### src/rtl/sensor_cond_pkg.sv
// Shared types and limits for the alarm sensor conditioning front end.
package sensor_cond_pkg;

  // Channel count of the alarm front end; the top-level ports are sized for it.
  localparam int NUM_SENSORS = 3;

  // Legal range for the debounce confirm length.
  localparam int DEBOUNCE_MIN = 2;
  localparam int DEBOUNCE_MAX = 255;

  // Per-channel debounce state. The two CONFIRM states hold the previous
  // clean level while a change is being qualified.
  typedef enum logic [1:0] {
    IDLE_LOW     = 2'd0,
    CONFIRM_HIGH = 2'd1,
    STABLE_HIGH  = 2'd2,
    CONFIRM_LOW  = 2'd3
  } deb_state_t;

  // True when a debounce length can be built by the channel logic.
  function automatic bit debounce_ok(input int cycles);
    return (cycles >= DEBOUNCE_MIN) && (cycles <= DEBOUNCE_MAX);
  endfunction

endpackage

### src/rtl/sensor_debounce_ch.sv
// One conditioning channel: two-flop synchronizer, confirm FSM with a
// consecutive-sample counter, and registered clean level / edge strobes.
//
// Handshake note: there is no valid/ready flow here. The raw line is a free-
// running level, and rise/fall are one-cycle strobes that are never stalled.
module sensor_debounce_ch
  import sensor_cond_pkg::*;
#(
  parameter int DEBOUNCE_CYCLES = 8
) (
  input  logic clk,
  input  logic reset,
  input  logic raw,
  output logic clean,
  output logic rise,
  output logic fall
);

  localparam int CNT_W = $clog2(DEBOUNCE_CYCLES + 1);
  // Terminal value: reaching it with one more agreeing sample completes the
  // DEBOUNCE_CYCLES-long run (the first sample is counted on CONFIRM entry).
  localparam logic [CNT_W-1:0] CNT_LAST = CNT_W'(DEBOUNCE_CYCLES - 1);
  localparam logic [CNT_W-1:0] CNT_ONE  = CNT_W'(1);
  localparam logic [CNT_W-1:0] CNT_ZERO = '0;

  logic             s0;
  logic             s1;
  deb_state_t       state;
  deb_state_t       state_nxt;
  logic [CNT_W-1:0] cnt;
  logic [CNT_W-1:0] cnt_nxt;
  logic             enter_high;
  logic             enter_low;

  // Two-flop synchronizer; only s1 is ever looked at by the FSM.
  always_ff @(posedge clk or posedge reset) begin
    if (reset) begin
      s0 <= 1'b0;
      s1 <= 1'b0;
    end else begin
      s0 <= raw;
      s1 <= s0;
    end
  end

  // Next-state and counter logic. The terminal compare happens before the
  // increment, so the counter never wraps; any disagreeing sample aborts the
  // change with no partial credit kept.
  always_comb begin
    state_nxt  = state;
    cnt_nxt    = cnt;
    enter_high = 1'b0;
    enter_low  = 1'b0;
    case (state)
      IDLE_LOW: begin
        if (s1) begin
          state_nxt = CONFIRM_HIGH;
          cnt_nxt   = CNT_ONE;
        end
      end
      CONFIRM_HIGH: begin
        if (!s1) begin
          state_nxt = IDLE_LOW;
          cnt_nxt   = CNT_ZERO;
        end else if (cnt == CNT_LAST) begin
          state_nxt  = STABLE_HIGH;
          cnt_nxt    = CNT_ZERO;
          enter_high = 1'b1;
        end else begin
          cnt_nxt = cnt + CNT_ONE;
        end
      end
      STABLE_HIGH: begin
        if (!s1) begin
          state_nxt = CONFIRM_LOW;
          cnt_nxt   = CNT_ONE;
        end
      end
      CONFIRM_LOW: begin
        if (s1) begin
          state_nxt = STABLE_HIGH;
          cnt_nxt   = CNT_ZERO;
        end else if (cnt == CNT_LAST) begin
          state_nxt = IDLE_LOW;
          cnt_nxt   = CNT_ZERO;
          enter_low = 1'b1;
        end else begin
          cnt_nxt = cnt + CNT_ONE;
        end
      end
      default: begin
        state_nxt = IDLE_LOW;
        cnt_nxt   = CNT_ZERO;
      end
    endcase
  end

  // State and counter registers.
  always_ff @(posedge clk or posedge reset) begin
    if (reset) begin
      state <= IDLE_LOW;
      cnt   <= CNT_ZERO;
    end else begin
      state <= state_nxt;
      cnt   <= cnt_nxt;
    end
  end

  // Registered outputs: clean follows completed transitions only, and the
  // strobes mark the first cycle of each new clean level.
  always_ff @(posedge clk or posedge reset) begin
    if (reset) begin
      clean <= 1'b0;
      rise  <= 1'b0;
      fall  <= 1'b0;
    end else begin
      if (enter_high) begin
        clean <= 1'b1;
      end else if (enter_low) begin
        clean <= 1'b0;
      end
      rise <= enter_high;
      fall <= enter_low;
    end
  end

endmodule

### src/rtl/sensor_conditioner.sv
// Alarm sensor front end: one independent debounce channel per raw line.
// Bits 0/1/2 of sensor_clean feed state_machine sensor1/sensor2/sensor3.
module sensor_conditioner
  import sensor_cond_pkg::*;
#(
  parameter int DEBOUNCE_CYCLES = 8,
  parameter int NUM_SENSORS     = 3
) (
  input  logic                   clk,
  input  logic                   reset,
  input  logic [NUM_SENSORS-1:0] sensor_raw,
  output logic [NUM_SENSORS-1:0] sensor_clean,
  output logic [NUM_SENSORS-1:0] sensor_rise,
  output logic [NUM_SENSORS-1:0] sensor_fall
);

  // Reject unbuildable configurations at elaboration time.
  if (!debounce_ok(DEBOUNCE_CYCLES)) begin : g_bad_debounce
    $error("sensor_conditioner: DEBOUNCE_CYCLES=%0d outside %0d..%0d",
           DEBOUNCE_CYCLES, DEBOUNCE_MIN, DEBOUNCE_MAX);
  end

  if (NUM_SENSORS != sensor_cond_pkg::NUM_SENSORS) begin : g_bad_count
    $error("sensor_conditioner: NUM_SENSORS must be %0d",
           sensor_cond_pkg::NUM_SENSORS);
  end

  // One channel per sensor line; channels share nothing but clock and reset.
  for (genvar i = 0; i < NUM_SENSORS; i++) begin : g_ch
    sensor_debounce_ch #(
      .DEBOUNCE_CYCLES(DEBOUNCE_CYCLES)
    ) u_ch (
      .clk  (clk),
      .reset(reset),
      .raw  (sensor_raw[i]),
      .clean(sensor_clean[i]),
      .rise (sensor_rise[i]),
      .fall (sensor_fall[i])
    );
  end

endmodule

### config.mk
export PLATFORM = asap7
export DESIGN_NAME = sensor_conditioner
export DESIGN_NICKNAME = d
export VERILOG_FILES = /design/src/rtl/sensor_cond_pkg.sv /design/src/rtl/sensor_debounce_ch.sv /design/src/rtl/sensor_conditioner.sv
export SDC_FILE = /design/constraint.sdc
export NUM_CORES = 1
export LEC_CHECK = 0
export ABC_AREA = 0
export BUFFER_PORTS_ARGS = -buffer_cell BUFx3_ASAP7_75t_R
export CAP_MARGIN = 20
export CORE_AREA = 1 1 7.5 7.7
export CORNER = BC
export DETAILED_ROUTE_END_ITERATION = 16
export DIE_AREA = 0 0 8.5 8.7
export PLACE_DENSITY = 0.78
export SYNTH_ARGS = -nofsm -noshare
export SYNTH_HDL_FRONTEND = slang
export SYNTH_SLANG_ARGS = --single-unit
### constraint.sdc
# times in ps, capacitances in fF
create_clock -name clk -period 250 [get_ports clk]
set_clock_uncertainty 20 [all_clocks]
set_input_delay 0 -clock clk [delete_from_list [all_inputs] [get_ports clk]]
set_output_delay 0 -clock clk [all_outputs]
set_load 5 [all_outputs]
# Word level (Yosys, flattened, before mapping)
# Cells that the tools add are included.
classes:
  n_addsub: 3
  n_eq_ne: 24
  mux: 60
  reduce_logical: 12
ops:
  columns: ["operator", "n"]
  rows:
  - ["4-bit 2-to-1 mux", 15]
  - ["4-bit one-hot mux with 4 select lines", 3]
  - ["2-bit 2-to-1 mux", 18]
  - ["2-bit one-hot mux with 4 select lines", 3]
  - ["1-bit 2-to-1 mux", 21]
  - ["4-bit by 1-bit adder with 4-bit output (second input constant)", 3]
  - ["2-bit equality test (second input constant)", 6]
  - ["4-bit by 3-bit equality test with 1-bit output (second input constant)", 3]
  - ["4-bit AND reduction", 3]
  - ["3-bit by 1-bit != test with 1-bit output (second input constant)", 3]
  - ["3-bit != test (second input constant)", 3]
  - ["2-bit by 1-bit equality test with 1-bit output (second input constant)", 3]
  - ["2-bit logical NOT", 3]
  - ["2-bit by 1-bit != test with 1-bit output (second input constant)", 3]
  - ["2-bit != test (second input constant)", 3]
  - ["2-bit AND reduction", 3]
  - ["2-bit nonzero test", 3]
word_totals:
  reg_bits: 33
  in_bits: 5
  output_inout_bits: 9
  elab_cells: 120

# Longest topological paths before layout
# Gate-level depths: netlist of the first run.
logic_depth:
  ltp_word: 6
  depth_mapped: 5
  ltp_nobuf: 4

# By module
# From an unflattened synthesis of the first run, not the netlist that was laid out.
unflattened:
  hier_cells: 149
  hier_area_um2: 23.372
by_module_without_submodules:
  columns: ["mod", "instances", "cells_per_inst", "area_each_um2", "seq_area_each_um2"]
  rows:
  - ["sensor_debounce_ch at g_ch[1].u_ch ...", 2, 49, 7.859, 4.170]
  - ["sensor_debounce_ch at g_ch[0].u_ch", 1, 51, 7.654, 4.170]

# Worst setup path before layout of the first run
# OpenSTA, ideal clock, no wires.
synth_path:
  path_type: "reg-to-reg"
  startpoint: "register g_ch[1].u_ch.cnt[0]"
  endpoint: "register g_ch[1].u_ch.clean"
  setup_time_ps: 14.8
  arrival_ps: 132.1
  required_ps: 215.2
  slack_ps: 83.2
  stages_incl_launch_ff: 5
  cell_sequence: "DFFASRHQNx1 NOR3x2 AND3x2 AO21x1 OA211x2"
synth_via:
  elab_chain_cells: 5
  elab_cells_between_ends: 8
  cone_classes: "1 x eq/ne; 6 x mux; 1 x reduce/logical"
synth_lines:
  columns: ["element", "line_no", "rtl"]
  rows:
  - ["from (decl)", "sensor_debounce_ch.sv:30", "logic [CNT_W-1:0] cnt;"]
  - ["from (signal assigned)", "sensor_debounce_ch.sv:105", "cnt <= cnt_nxt;"]
  - ["4-bit by 3-bit equality test with 1-bit output *", "sensor_debounce_ch.sv:65, sensor_debounce_ch.sv:83", null]
  - ["1-bit 2-to-1 mux *", "sensor_debounce_ch.sv:65, sensor_debounce_ch.sv:83", null]
  - ["1-bit 2-to-1 mux, on equally long branches", "sensor_debounce_ch.sv:62, sensor_debounce_ch.sv:80", null]
  - ["1-bit 2-to-1 mux", "sensor_debounce_ch.sv:54", "case (state)"]
  - ["1-bit 2-to-1 mux / 2-bit nonzero test (equally long branches)", null, null]
  - ["to (signal assigned)", "sensor_debounce_ch.sv:113", "clean <= 1'b0;"]
  - ["to (signal assigned)", "sensor_debounce_ch.sv:118", "clean <= 1'b1;"]
  - ["to (signal assigned)", "sensor_debounce_ch.sv:120", "clean <= 1'b0;"]
  - ["to (decl)", "sensor_debounce_ch.sv:14", "output logic clean,"]
# Mark *: on every way between the ends. The rest lies on a longest branch, timed or not.
# A chain may end at the register's enable or synchronous reset.

# Final worst setup path of the first run
# Same ends and word-level chain as after synthesis.

==> results.py, run 1 <==
metrics = {
    "critical_path": {
        "slowest_delay_ps": 63,
        "cp-start-kind": "flop",
        "slowest_stage": "DFFASRHQNx1",
        "cp.arrival_ps": 179,
        "path_buf_inv": 0,
        "crit_fanout": 6,
        "path_class": "flop to flop",
        "end_kind": "flop",
        "cp_top_family": "flip-flops",
        "critical_path.cell_chain": "NOR3x2 -> AND3x2 -> AO21x1 -> OA211x2",
        "required_ps": 255,
    },
    "cts": {
        "cts_setup_buffers": 0,
        "clkSlewWorstSetupHoldPaths_ps": 23,
        "root_buffer": "BUFx2",
        "insertion_delay_ps": 37,
        "cts_buffers": 5,
        "cts_tree": "built",
        "cts.sinks": 33,
        "htreeDepth": 2,
        "post_cts_resized": 0,
        "clk_path_buf_depth": 2,
    },
    "pwr": {
        "p_total_uw": 551.9,
        "power.density_nw_per_um2": 19670,
        "peakVddDrop_mv": 3.459,
        "leakagePower_nw": 12.84,
    },
    "floorplanning": {
        "dieArea_um2": 73.95,
        "dieHeight_um": 8.700,
        "core-area_um2": 41.64,
        "boundaryPins": 14,
        "die_w_um": 8.500,
        "initial_core_util": 0.5329,
        "rows": 24,
    },
    "grt": {
        "grt_usage": 0.05842,
        "grt_pass1_vias": 1312,
        "grt_pass1_wl_um": 542,
        "grt_max_degree": 24,
        "overflow": 0,
    },
    "placed_design": {
        "hpwl_um": 226.8,
        "numPortBuffers": 13,
        "place_ws_ps": 78.68,
        "gp_congestion": 0.4850,
    },
    "sta": {
        "max_freq_ghz": 5.740,
        "finalCritPeriodShare": 0.6969,
        "hold_viol_final": 0,
        "setup_slack_ps": 75.78,
        "setup_violations": 0,
        "drv_slew": 0,
        "worst_pin_slew_ps": 49.44,
        "slew_headroom": 0.8455,
        "tns_ps": 0,
        "min_period_ps": 174.2,
        "rsz0062_at_grt": "no",
    },
    "routing": {
        "dr_total_vias": 1320,
        "drt-pass1-iter-count": 2,
        "m3WireLength_um": 167,
        "ant_nets": 0,
        "wl_per_cell_um": 1.165,
        "drcViolationCount": 0,
        "drt-initial-drc-count": 37,
        "viasPerCell": 5.176,
        "wl_m2_um": 100,
        "wl_m4_um": 20,
        "wl_um": 297,
    },
    "logic_synthesis": {
        "async_flop_share": 1.000,
        "synth_seq_cells": 33,
        "avgSynthCellArea_um2": 0.1585,
        "synth_area_um2": 22.19,
        "synth-main-ff-cell": "DFFASRHQNx1",
        "synthesis.instances": 140,
        "synth_cell_types": 26,
        "ys_seq_area_frac": 0.5637,
        "yosys_warnings": 1,
    },
    "outcome": {
        "status": "finished, final reports clean",
    },
    "worst_hold_path": {
        "worstHoldPathType": "input pin to async pin",
    },
    "cells_and_area": {
        "fin_nets": 211,
        "drive_above_1_share": 0.3382,
        "final_util": 0.6737,
        "areaGrowthSynthToFinish_pct": 26.41,
        "final_cell_mix": "33 x DFFASRHQNx1, 33 x TIEHIx1, 29 x BUFx2",
        "insertedDiodeCount": 0,
    },
    "run": {
        "cap_violations": 0,
    },
}
## layer usage
metal,GRT usage,vias up,share of wire
M7,0,-,0
M6,0,0,0
M5,0.02260,0,0.027
M4,0.02914,13,0.067
M3,0.1196,39,0.56
M2,0.1152,733,0.34
M1,-,535,-
## final cells by class
cell class / instances / area (µm²)
sequential: 33 / 12.51
inverter: 24 / 1.050
fill: 207 / 13.59
tap: 48 / 1.400
tie: 33 / 1.443
clock buffer: 8 / 0.9040
timing repair buffer: 37 / 2.901
multi-input combinational: 72 / 7.844
## final timing paths
check / start / endpoint / slack [ps] / cells after the start
min in group clk: g_ch[1].u_ch.s0 / g_ch[1].u_ch.s1 / 9 / 1
max in group asynchronous: reset / g_ch[1].u_ch.s0 / 183 / 7
min reg2reg: g_ch[1].u_ch.s0 / g_ch[1].u_ch.s1 / 9 / 1
max reg2reg: g_ch[1].u_ch.cnt[0] / g_ch[1].u_ch.clean / 76 / 4
max: g_ch[1].u_ch.cnt[0] / g_ch[1].u_ch.clean / 76 / 4
min: reset / g_ch[2].u_ch.rise / 6 / 7
## cell usage after synthesis (2+ instances only)
master / instances / share of area
DFFASRHQNx1: 33 / 0.56
INVx1: 24 / 0.047
BUFx2: 9 / 0.030
NAND2x1: 9 / 0.035
OA21x2: 8 / 0.037
AND3x1: 7 / 0.028
NOR2x1: 7 / 0.028
AND2x2: 5 / 0.020
AO21x1: 5 / 0.020
AOI21x1: 5 / 0.026
OR3x1: 5 / 0.020
XNOR2x2: 5 / 0.036
NOR3x1: 2 / 0.014
OA211x2: 2 / 0.011
OAI21x1: 2 / 0.011
OR4x1: 2 / 0.0092
## through the flow
stage	std cells	instance area, µm²	hold WS (ps)
global placement	224	25.47	-19.79
finish	255	28.05	5.633
global route	255	28.05	5.581
CTS	255	28.05	4.620
detailed placement	224	25.47	-19.76
floorplan	172	23.59	-29.97
## tightest hold or removal path, delay by kind of cell
kind / cells / cell delay [ps]
buffers and inverters: 7 / 87
## power by group
part	switching, mW	leakage (nW)	internal (mW)
registers	0.0547	3.62	0.192
clock network	0.0650	0.718	0.0856
logic	0.0699	8.50	0.0841
## cell families after synthesis
family          synth area share
xor+xnor                 0.04336
simple gates              0.1879
compound gates            0.1222
buf+inv                  0.08081
flops                     0.5637
other cells             0.001971
## registers in the layout (all words and copies together), names as in the netlist
name,cells
g_ch.u_ch.cnt,12
g_ch.u_ch.state,6
g_ch.u_ch.clean,3
g_ch.u_ch.fall,3
g_ch.u_ch.rise,3
g_ch.u_ch.s0,3
g_ch.u_ch.s1,3
## repair_timing
action	CTS	global route
hold endpoints to repair	36	0
hold buffers	23	0
endpoints found under the setup margin	0	0
Power figures use the tool's default switching activity.
==> run 2: changes to the inputs <==
- clock period: 250 -> 180 ps (I/O delays scaled with it)
==> run 2 against run 1 <==
  * Largest power group unchanged
  * Global-route usage is 0.18 points higher
  * Non-clock buffer count rose by 8
  * Register-to-register slack got worse by 68 ps
  * Clock power grew 9%
  * First-iteration DRC count decreased by 70%
  * Hold slack improved by 3.6 ps
  * Combinational power rose by 75%
  * Sequential power is 30% higher
  * Die area is the same
  * Critical path depth unchanged
  * Final area grew 1.7%
==> results.py, run 2 (synthesis results as in run 1) <==
metrics = {
    "sta": {
        "setup_violations": 0,
        "tns_ps": 0,
        "max_freq_ghz": 5.797,
        "slew_headroom": 0.7756,
        "worst_pin_slew_ps": 71.81,
        "min_period_ps": 172.5,
        "drv_slew": 0,
        "rsz0062_at_grt": "no",
        "hold_viol_final": 0,
        "finalCritPeriodShare": 0.9583,
    },
    "routing": {
        "drcViolationCount": 0,
        "drt-initial-drc-count": 11,
        "viasPerCell": 5.255,
        "wl_um": 317,
        "ant_nets": 0,
        "dr_total_vias": 1382,
        "wl_per_cell_um": 1.205,
        "drt-pass1-iter-count": 2,
    },
    "cts": {
        "cts_tree": "built",
        "post_cts_resized": 0,
        "postCtsHoldBufs": 24,
        "cts_buffers": 5,
        "cts_setup_buffers": 0,
        "insertion_delay_ps": 38,
        "clk_path_buf_depth": 2,
        "root_buffer": "BUFx2",
        "clkSlewWorstSetupHoldPaths_ps": 23,
        "cts.sinks": 33,
        "htreeDepth": 2,
    },
    "grt": {
        "grt_pass1_wl_um": 545,
        "overflow": 0,
        "grt_pass1_vias": 1330,
        "grt_usage": 0.06022,
        "grt_max_degree": 29,
    },
    "cells_and_area": {
        "instances_no_fill": 263,
        "largest_reg_flops": 12,
        "reg.largest.list": "g_ch.u_ch.cnt x12, g_ch.u_ch.state x6",
        "final_cell_mix": "33 x DFFASRHQNx1, 33 x TIEHIx1, 30 x BUFx2",
        "largest_register": "g_ch.u_ch.cnt",
        "drive_above_1_share": 0.3628,
        "insertedDiodeCount": 0,
        "areaGrowthSynthToFinish_pct": 28.51,
        "fin_nets": 219,
    },
    "floorplanning": {
        "rows": 24,
        "dieHeight_um": 8.700,
        "boundaryPins": 14,
        "die_w_um": 8.500,
        "core-area_um2": 41.64,
        "initial_core_util": 0.5329,
        "dieArea_um2": 73.95,
    },
    "pwr": {
        "peakVddDrop_mv": 5.305,
        "power.density_nw_per_um2": 26440,
        "leakagePower_nw": 13.08,
    },
    "critical_path": {
        "path_buf_inv": 0,
        "ff2ff_setup_slack_ps": 8,
        "cp.arrival_ps": 178,
        "r2r-end": "g_ch[1].u_ch.clean",
        "crit_fanout": 6,
        "required_ps": 185,
        "cp_top_family": "flip-flops",
        "slowest_delay_ps": 61,
        "critical_path.cell_chain": "NOR3x2 -> AND3x2 -> AO21x1 -> OA211x2",
        "rr_worst_depth": 4,
        "cp-start-kind": "flop",
        "path_class": "flop to flop",
        "slowest_stage": "DFFASRHQNx1",
        "timing.rr.start": "g_ch[1].u_ch.cnt[1]",
        "end_kind": "flop",
    },
    "worst_hold_path": {
        "whs_path_depth": 1,
        "worstHoldPathType": "flop to flop",
        "min_to": "g_ch[1].u_ch.s1",
        "worstHoldStart": "g_ch[1].u_ch.s0",
    },
    "run": {
        "cap_violations": 0,
    },
    "placed_design": {
        "numPortBuffers": 13,
        "hpwl_um": 230.3,
        "gp_congestion": 0.4878,
        "dp_cells": 231,
    },
    "outcome": {
        "status": "finished, final reports clean",
    },
}
## run 2: changes by cell type in the layout (fill, tap and decap cells not counted)
cell / change
BUFx12: -2
BUFx2: +1
BUFx3: +7
BUFx8: +1
INVx3: +1
## run 2: cell type report
cell class                 instances  area [µm²]
fill                             213       13.12
sequential                        33       12.51
multi-input combinational         72       7.844
timing repair buffer              45       3.587
tie                               33       1.443
tap                               48       1.400
inverter                          24       1.050
clock buffer                       7      0.6124
clock inverter                     1     0.07290
## run 2: report_power, final
part | switching (mW) | leakage [nW] | internal (mW)
Clock | 0.0919 | 0.462 | 0.0721
Combinational | 0.129 | 8.99 | 0.141
Sequential | 0.0526 | 3.62 | 0.267
## run 2: worst max path at each step
stage,start,cells past startpoint,slack [ps],end
2_1_floorplan,g_ch[1].u_ch.cnt[0],4,13,g_ch[1].u_ch.clean
3_3_place_gp,g_ch[1].u_ch.cnt[1],4,12,g_ch[1].u_ch.clean
3_5_place_dp,g_ch[1].u_ch.cnt[1],4,9,g_ch[1].u_ch.clean
4_1_cts,g_ch[1].u_ch.cnt[1],4,7,g_ch[1].u_ch.clean
5_1_grt,g_ch[1].u_ch.cnt[1],4,3,g_ch[1].u_ch.clean
6_report,g_ch[1].u_ch.cnt[1],4,8,g_ch[1].u_ch.clean
## run 2: per-layer routing
| layer | GRT usage | wire [µm] |
|---|---|---|
| M2 | 0.1118 | 111 |
| M3 | 0.1281 | 176 |
| M4 | 0.02914 | 20 |
| M5 | 0.02491 | 9 |
| M6 | 0 | 0 |
| M7 | 0 | 0 |
## run 2: per-stage QoR
step	hold slack [ps]	worst slack, ps	cell area [µm²]	power [mW]	utilization
after floorplan	-29.97	13.16	23.59	0.5329	-
after global placement	-19.79	12.43	26.08	0.5763	0.6264
after detailed placement	-19.77	9.457	26.08	0.5839	0.6264
after CTS	7.836	7.122	28.52	0.7564	0.6849
after global routing	7.474	2.998	28.52	0.7785	0.6849
final	9.219	7.502	28.52	0.7539	0.6849
==> run 3: changes to the inputs <==
- clock period: 180 -> 200 ps (I/O delays scaled with it)
==> run 3 against run 2 <==
  * Clock-buffer cell count is the same
  * Critical path type unchanged
  * Die area is the same
  * Global-route usage shrank 0.087 points
  * Critical endpoint unchanged
==> results.py, run 3 (synthesis results as in run 1) <==
metrics = {
    "routing": {
        "drt-pass1-iter-count": 2,
        "viasPerCell": 5.246,
        "drcViolationCount": 0,
        "wl_per_cell_um": 1.211,
        "dr_total_vias": 1343,
        "wl_um": 310,
        "drt-initial-drc-count": 24,
        "ant_nets": 0,
    },
    "cells_and_area": {
        "reg.largest.list": "g_ch.u_ch.cnt x12, g_ch.u_ch.state x6",
        "largest_reg_flops": 12,
        "areaGrowthSynthToFinish_pct": 25.82,
        "instances_no_fill": 256,
        "insertedDiodeCount": 0,
        "largest_register": "g_ch.u_ch.cnt",
        "final_cell_mix": "33 x DFFASRHQNx1, 33 x TIEHIx1, 30 x BUFx2",
        "fin_nets": 213,
        "drive_above_1_share": 0.3413,
    },
    "worst_hold_path": {
        "worstHoldStart": "sensor_raw[2]",
        "worstHoldPathType": "input pin to flop",
        "whs_path_depth": 7,
        "min_to": "g_ch[2].u_ch.s0",
    },
    "floorplanning": {
        "core-area_um2": 41.64,
        "initial_core_util": 0.5329,
        "boundaryPins": 14,
        "dieHeight_um": 8.700,
        "dieArea_um2": 73.95,
        "die_w_um": 8.500,
        "rows": 24,
    },
    "critical_path": {
        "r2r-end": "g_ch[1].u_ch.clean",
        "timing.rr.start": "g_ch[1].u_ch.cnt[0]",
        "cp-start-kind": "flop",
        "ff2ff_setup_slack_ps": 25,
        "cp.arrival_ps": 179,
        "crit_fanout": 6,
        "required_ps": 204,
        "end_kind": "flop",
        "rr_worst_depth": 4,
        "path_class": "flop to flop",
    },
    "grt": {
        "grt_pass1_vias": 1314,
        "grt_pass1_wl_um": 539,
        "grt_max_degree": 30,
        "overflow": 0,
        "grt_usage": 0.05935,
    },
    "sta": {
        "tns_ps": 0,
        "drv_slew": 0,
        "hold_slack_ps": 10.85,
        "finalCritPeriodShare": 0.8727,
        "rsz0062_at_grt": "no",
        "min_period_ps": 174.5,
        "slew_headroom": 0.7866,
        "worst_pin_slew_ps": 68.30,
        "hold_viol_final": 0,
        "max_freq_ghz": 5.729,
        "setup_violations": 0,
        "setup_slack_ps": 25.45,
    },
    "run": {
        "cap_violations": 0,
    },
    "cts": {
        "htreeDepth": 2,
        "clkSlewWorstSetupHoldPaths_ps": 21,
        "cts.sinks": 33,
        "clk_path_buf_depth": 2,
        "cts_buffers": 5,
        "root_buffer": "BUFx2",
        "cts_tree": "built",
        "insertion_delay_ps": 36,
    },
    "pwr": {
        "leakagePower_nw": 12.65,
        "peakVddDrop_mv": 4.524,
        "power.density_nw_per_um2": 23130,
    },
    "placed_design": {
        "gp_congestion": 0.4865,
        "place_ws_ps": 28.08,
        "hpwl_um": 222.1,
        "dp_cells": 225,
        "numPortBuffers": 13,
    },
    "outcome": {
        "status": "finished, final reports clean",
    },
}
run 3: worst max-delay path: stages (launching register included):
cell and delay (ps):
DFFASRHQNx1 63, NOR3x2 14, AND3x2 29, AO21x1 16, OA211x2 19
run 3: metal layers:
layer / part of all wire / global-route usage / routed length (µm) / up-vias
M3: 0.57 / 0.1251 / 177 / 56
M4: 0.081 / 0.02914 / 25 / 13
M2: 0.31 / 0.1078 / 97 / 736
M1: - / - / - / 538
M7: 0 / 0 / 0 / -
M5: 0.032 / 0.02839 / 10 / 0
M6: 0 / 0 / 0 / 0
run 3: final cells by class:
| class | count | area (µm²) |
|---|---|---|
| fillers | 217 | 13.72 |
| flip-flops and latches | 33 | 12.51 |
| multi-input cells | 72 | 7.844 |
| repair buffers | 39 | 3.062 |
| tie cells | 33 | 1.443 |
| well taps | 48 | 1.400 |
| inverters | 24 | 1.050 |
| clock buffers | 7 | 0.6124 |
run 3: repair_timing:
action | in CTS | in global routing
hold buffers | 24 | 0
gates resized for setup | 0 | 0
setup buffers | 0 | 0
endpoints found under the hold margin | 36 | 0
run 3: how the worst max path moves through the flow:
stage                     slack, ps  depth (start not counted)            endpoint           startpoint
after CTS                        25                          4  g_ch[1].u_ch.clean  g_ch[1].u_ch.cnt[0]
after global placement           31                          4  g_ch[1].u_ch.clean  g_ch[1].u_ch.cnt[0]
final                            25                          4  g_ch[1].u_ch.clean  g_ch[1].u_ch.cnt[0]
after floorplan                  33                          4  g_ch[1].u_ch.clean  g_ch[1].u_ch.cnt[0]
after global routing             22                          4  g_ch[1].u_ch.clean  g_ch[1].u_ch.cnt[0]
after detailed placement         28                          4  g_ch[1].u_ch.clean  g_ch[1].u_ch.cnt[0]
run 3: metrics by stage:
stage	area [µm²]	util	total power, mW
floorplan	23.59	-	0.4796
global placement	25.56	0.6138	0.4942
detailed placement	25.56	0.6138	0.5012
CTS	27.92	0.6705	0.6494
global route	27.92	0.6705	0.6688
finish	27.92	0.6705	0.6459
run 3: power by group:
group / switching [mW] / internal [mW]
Sequential: 0.0659 / 0.241
Combinational: 0.0915 / 0.108
Clock: 0.0773 / 0.0624
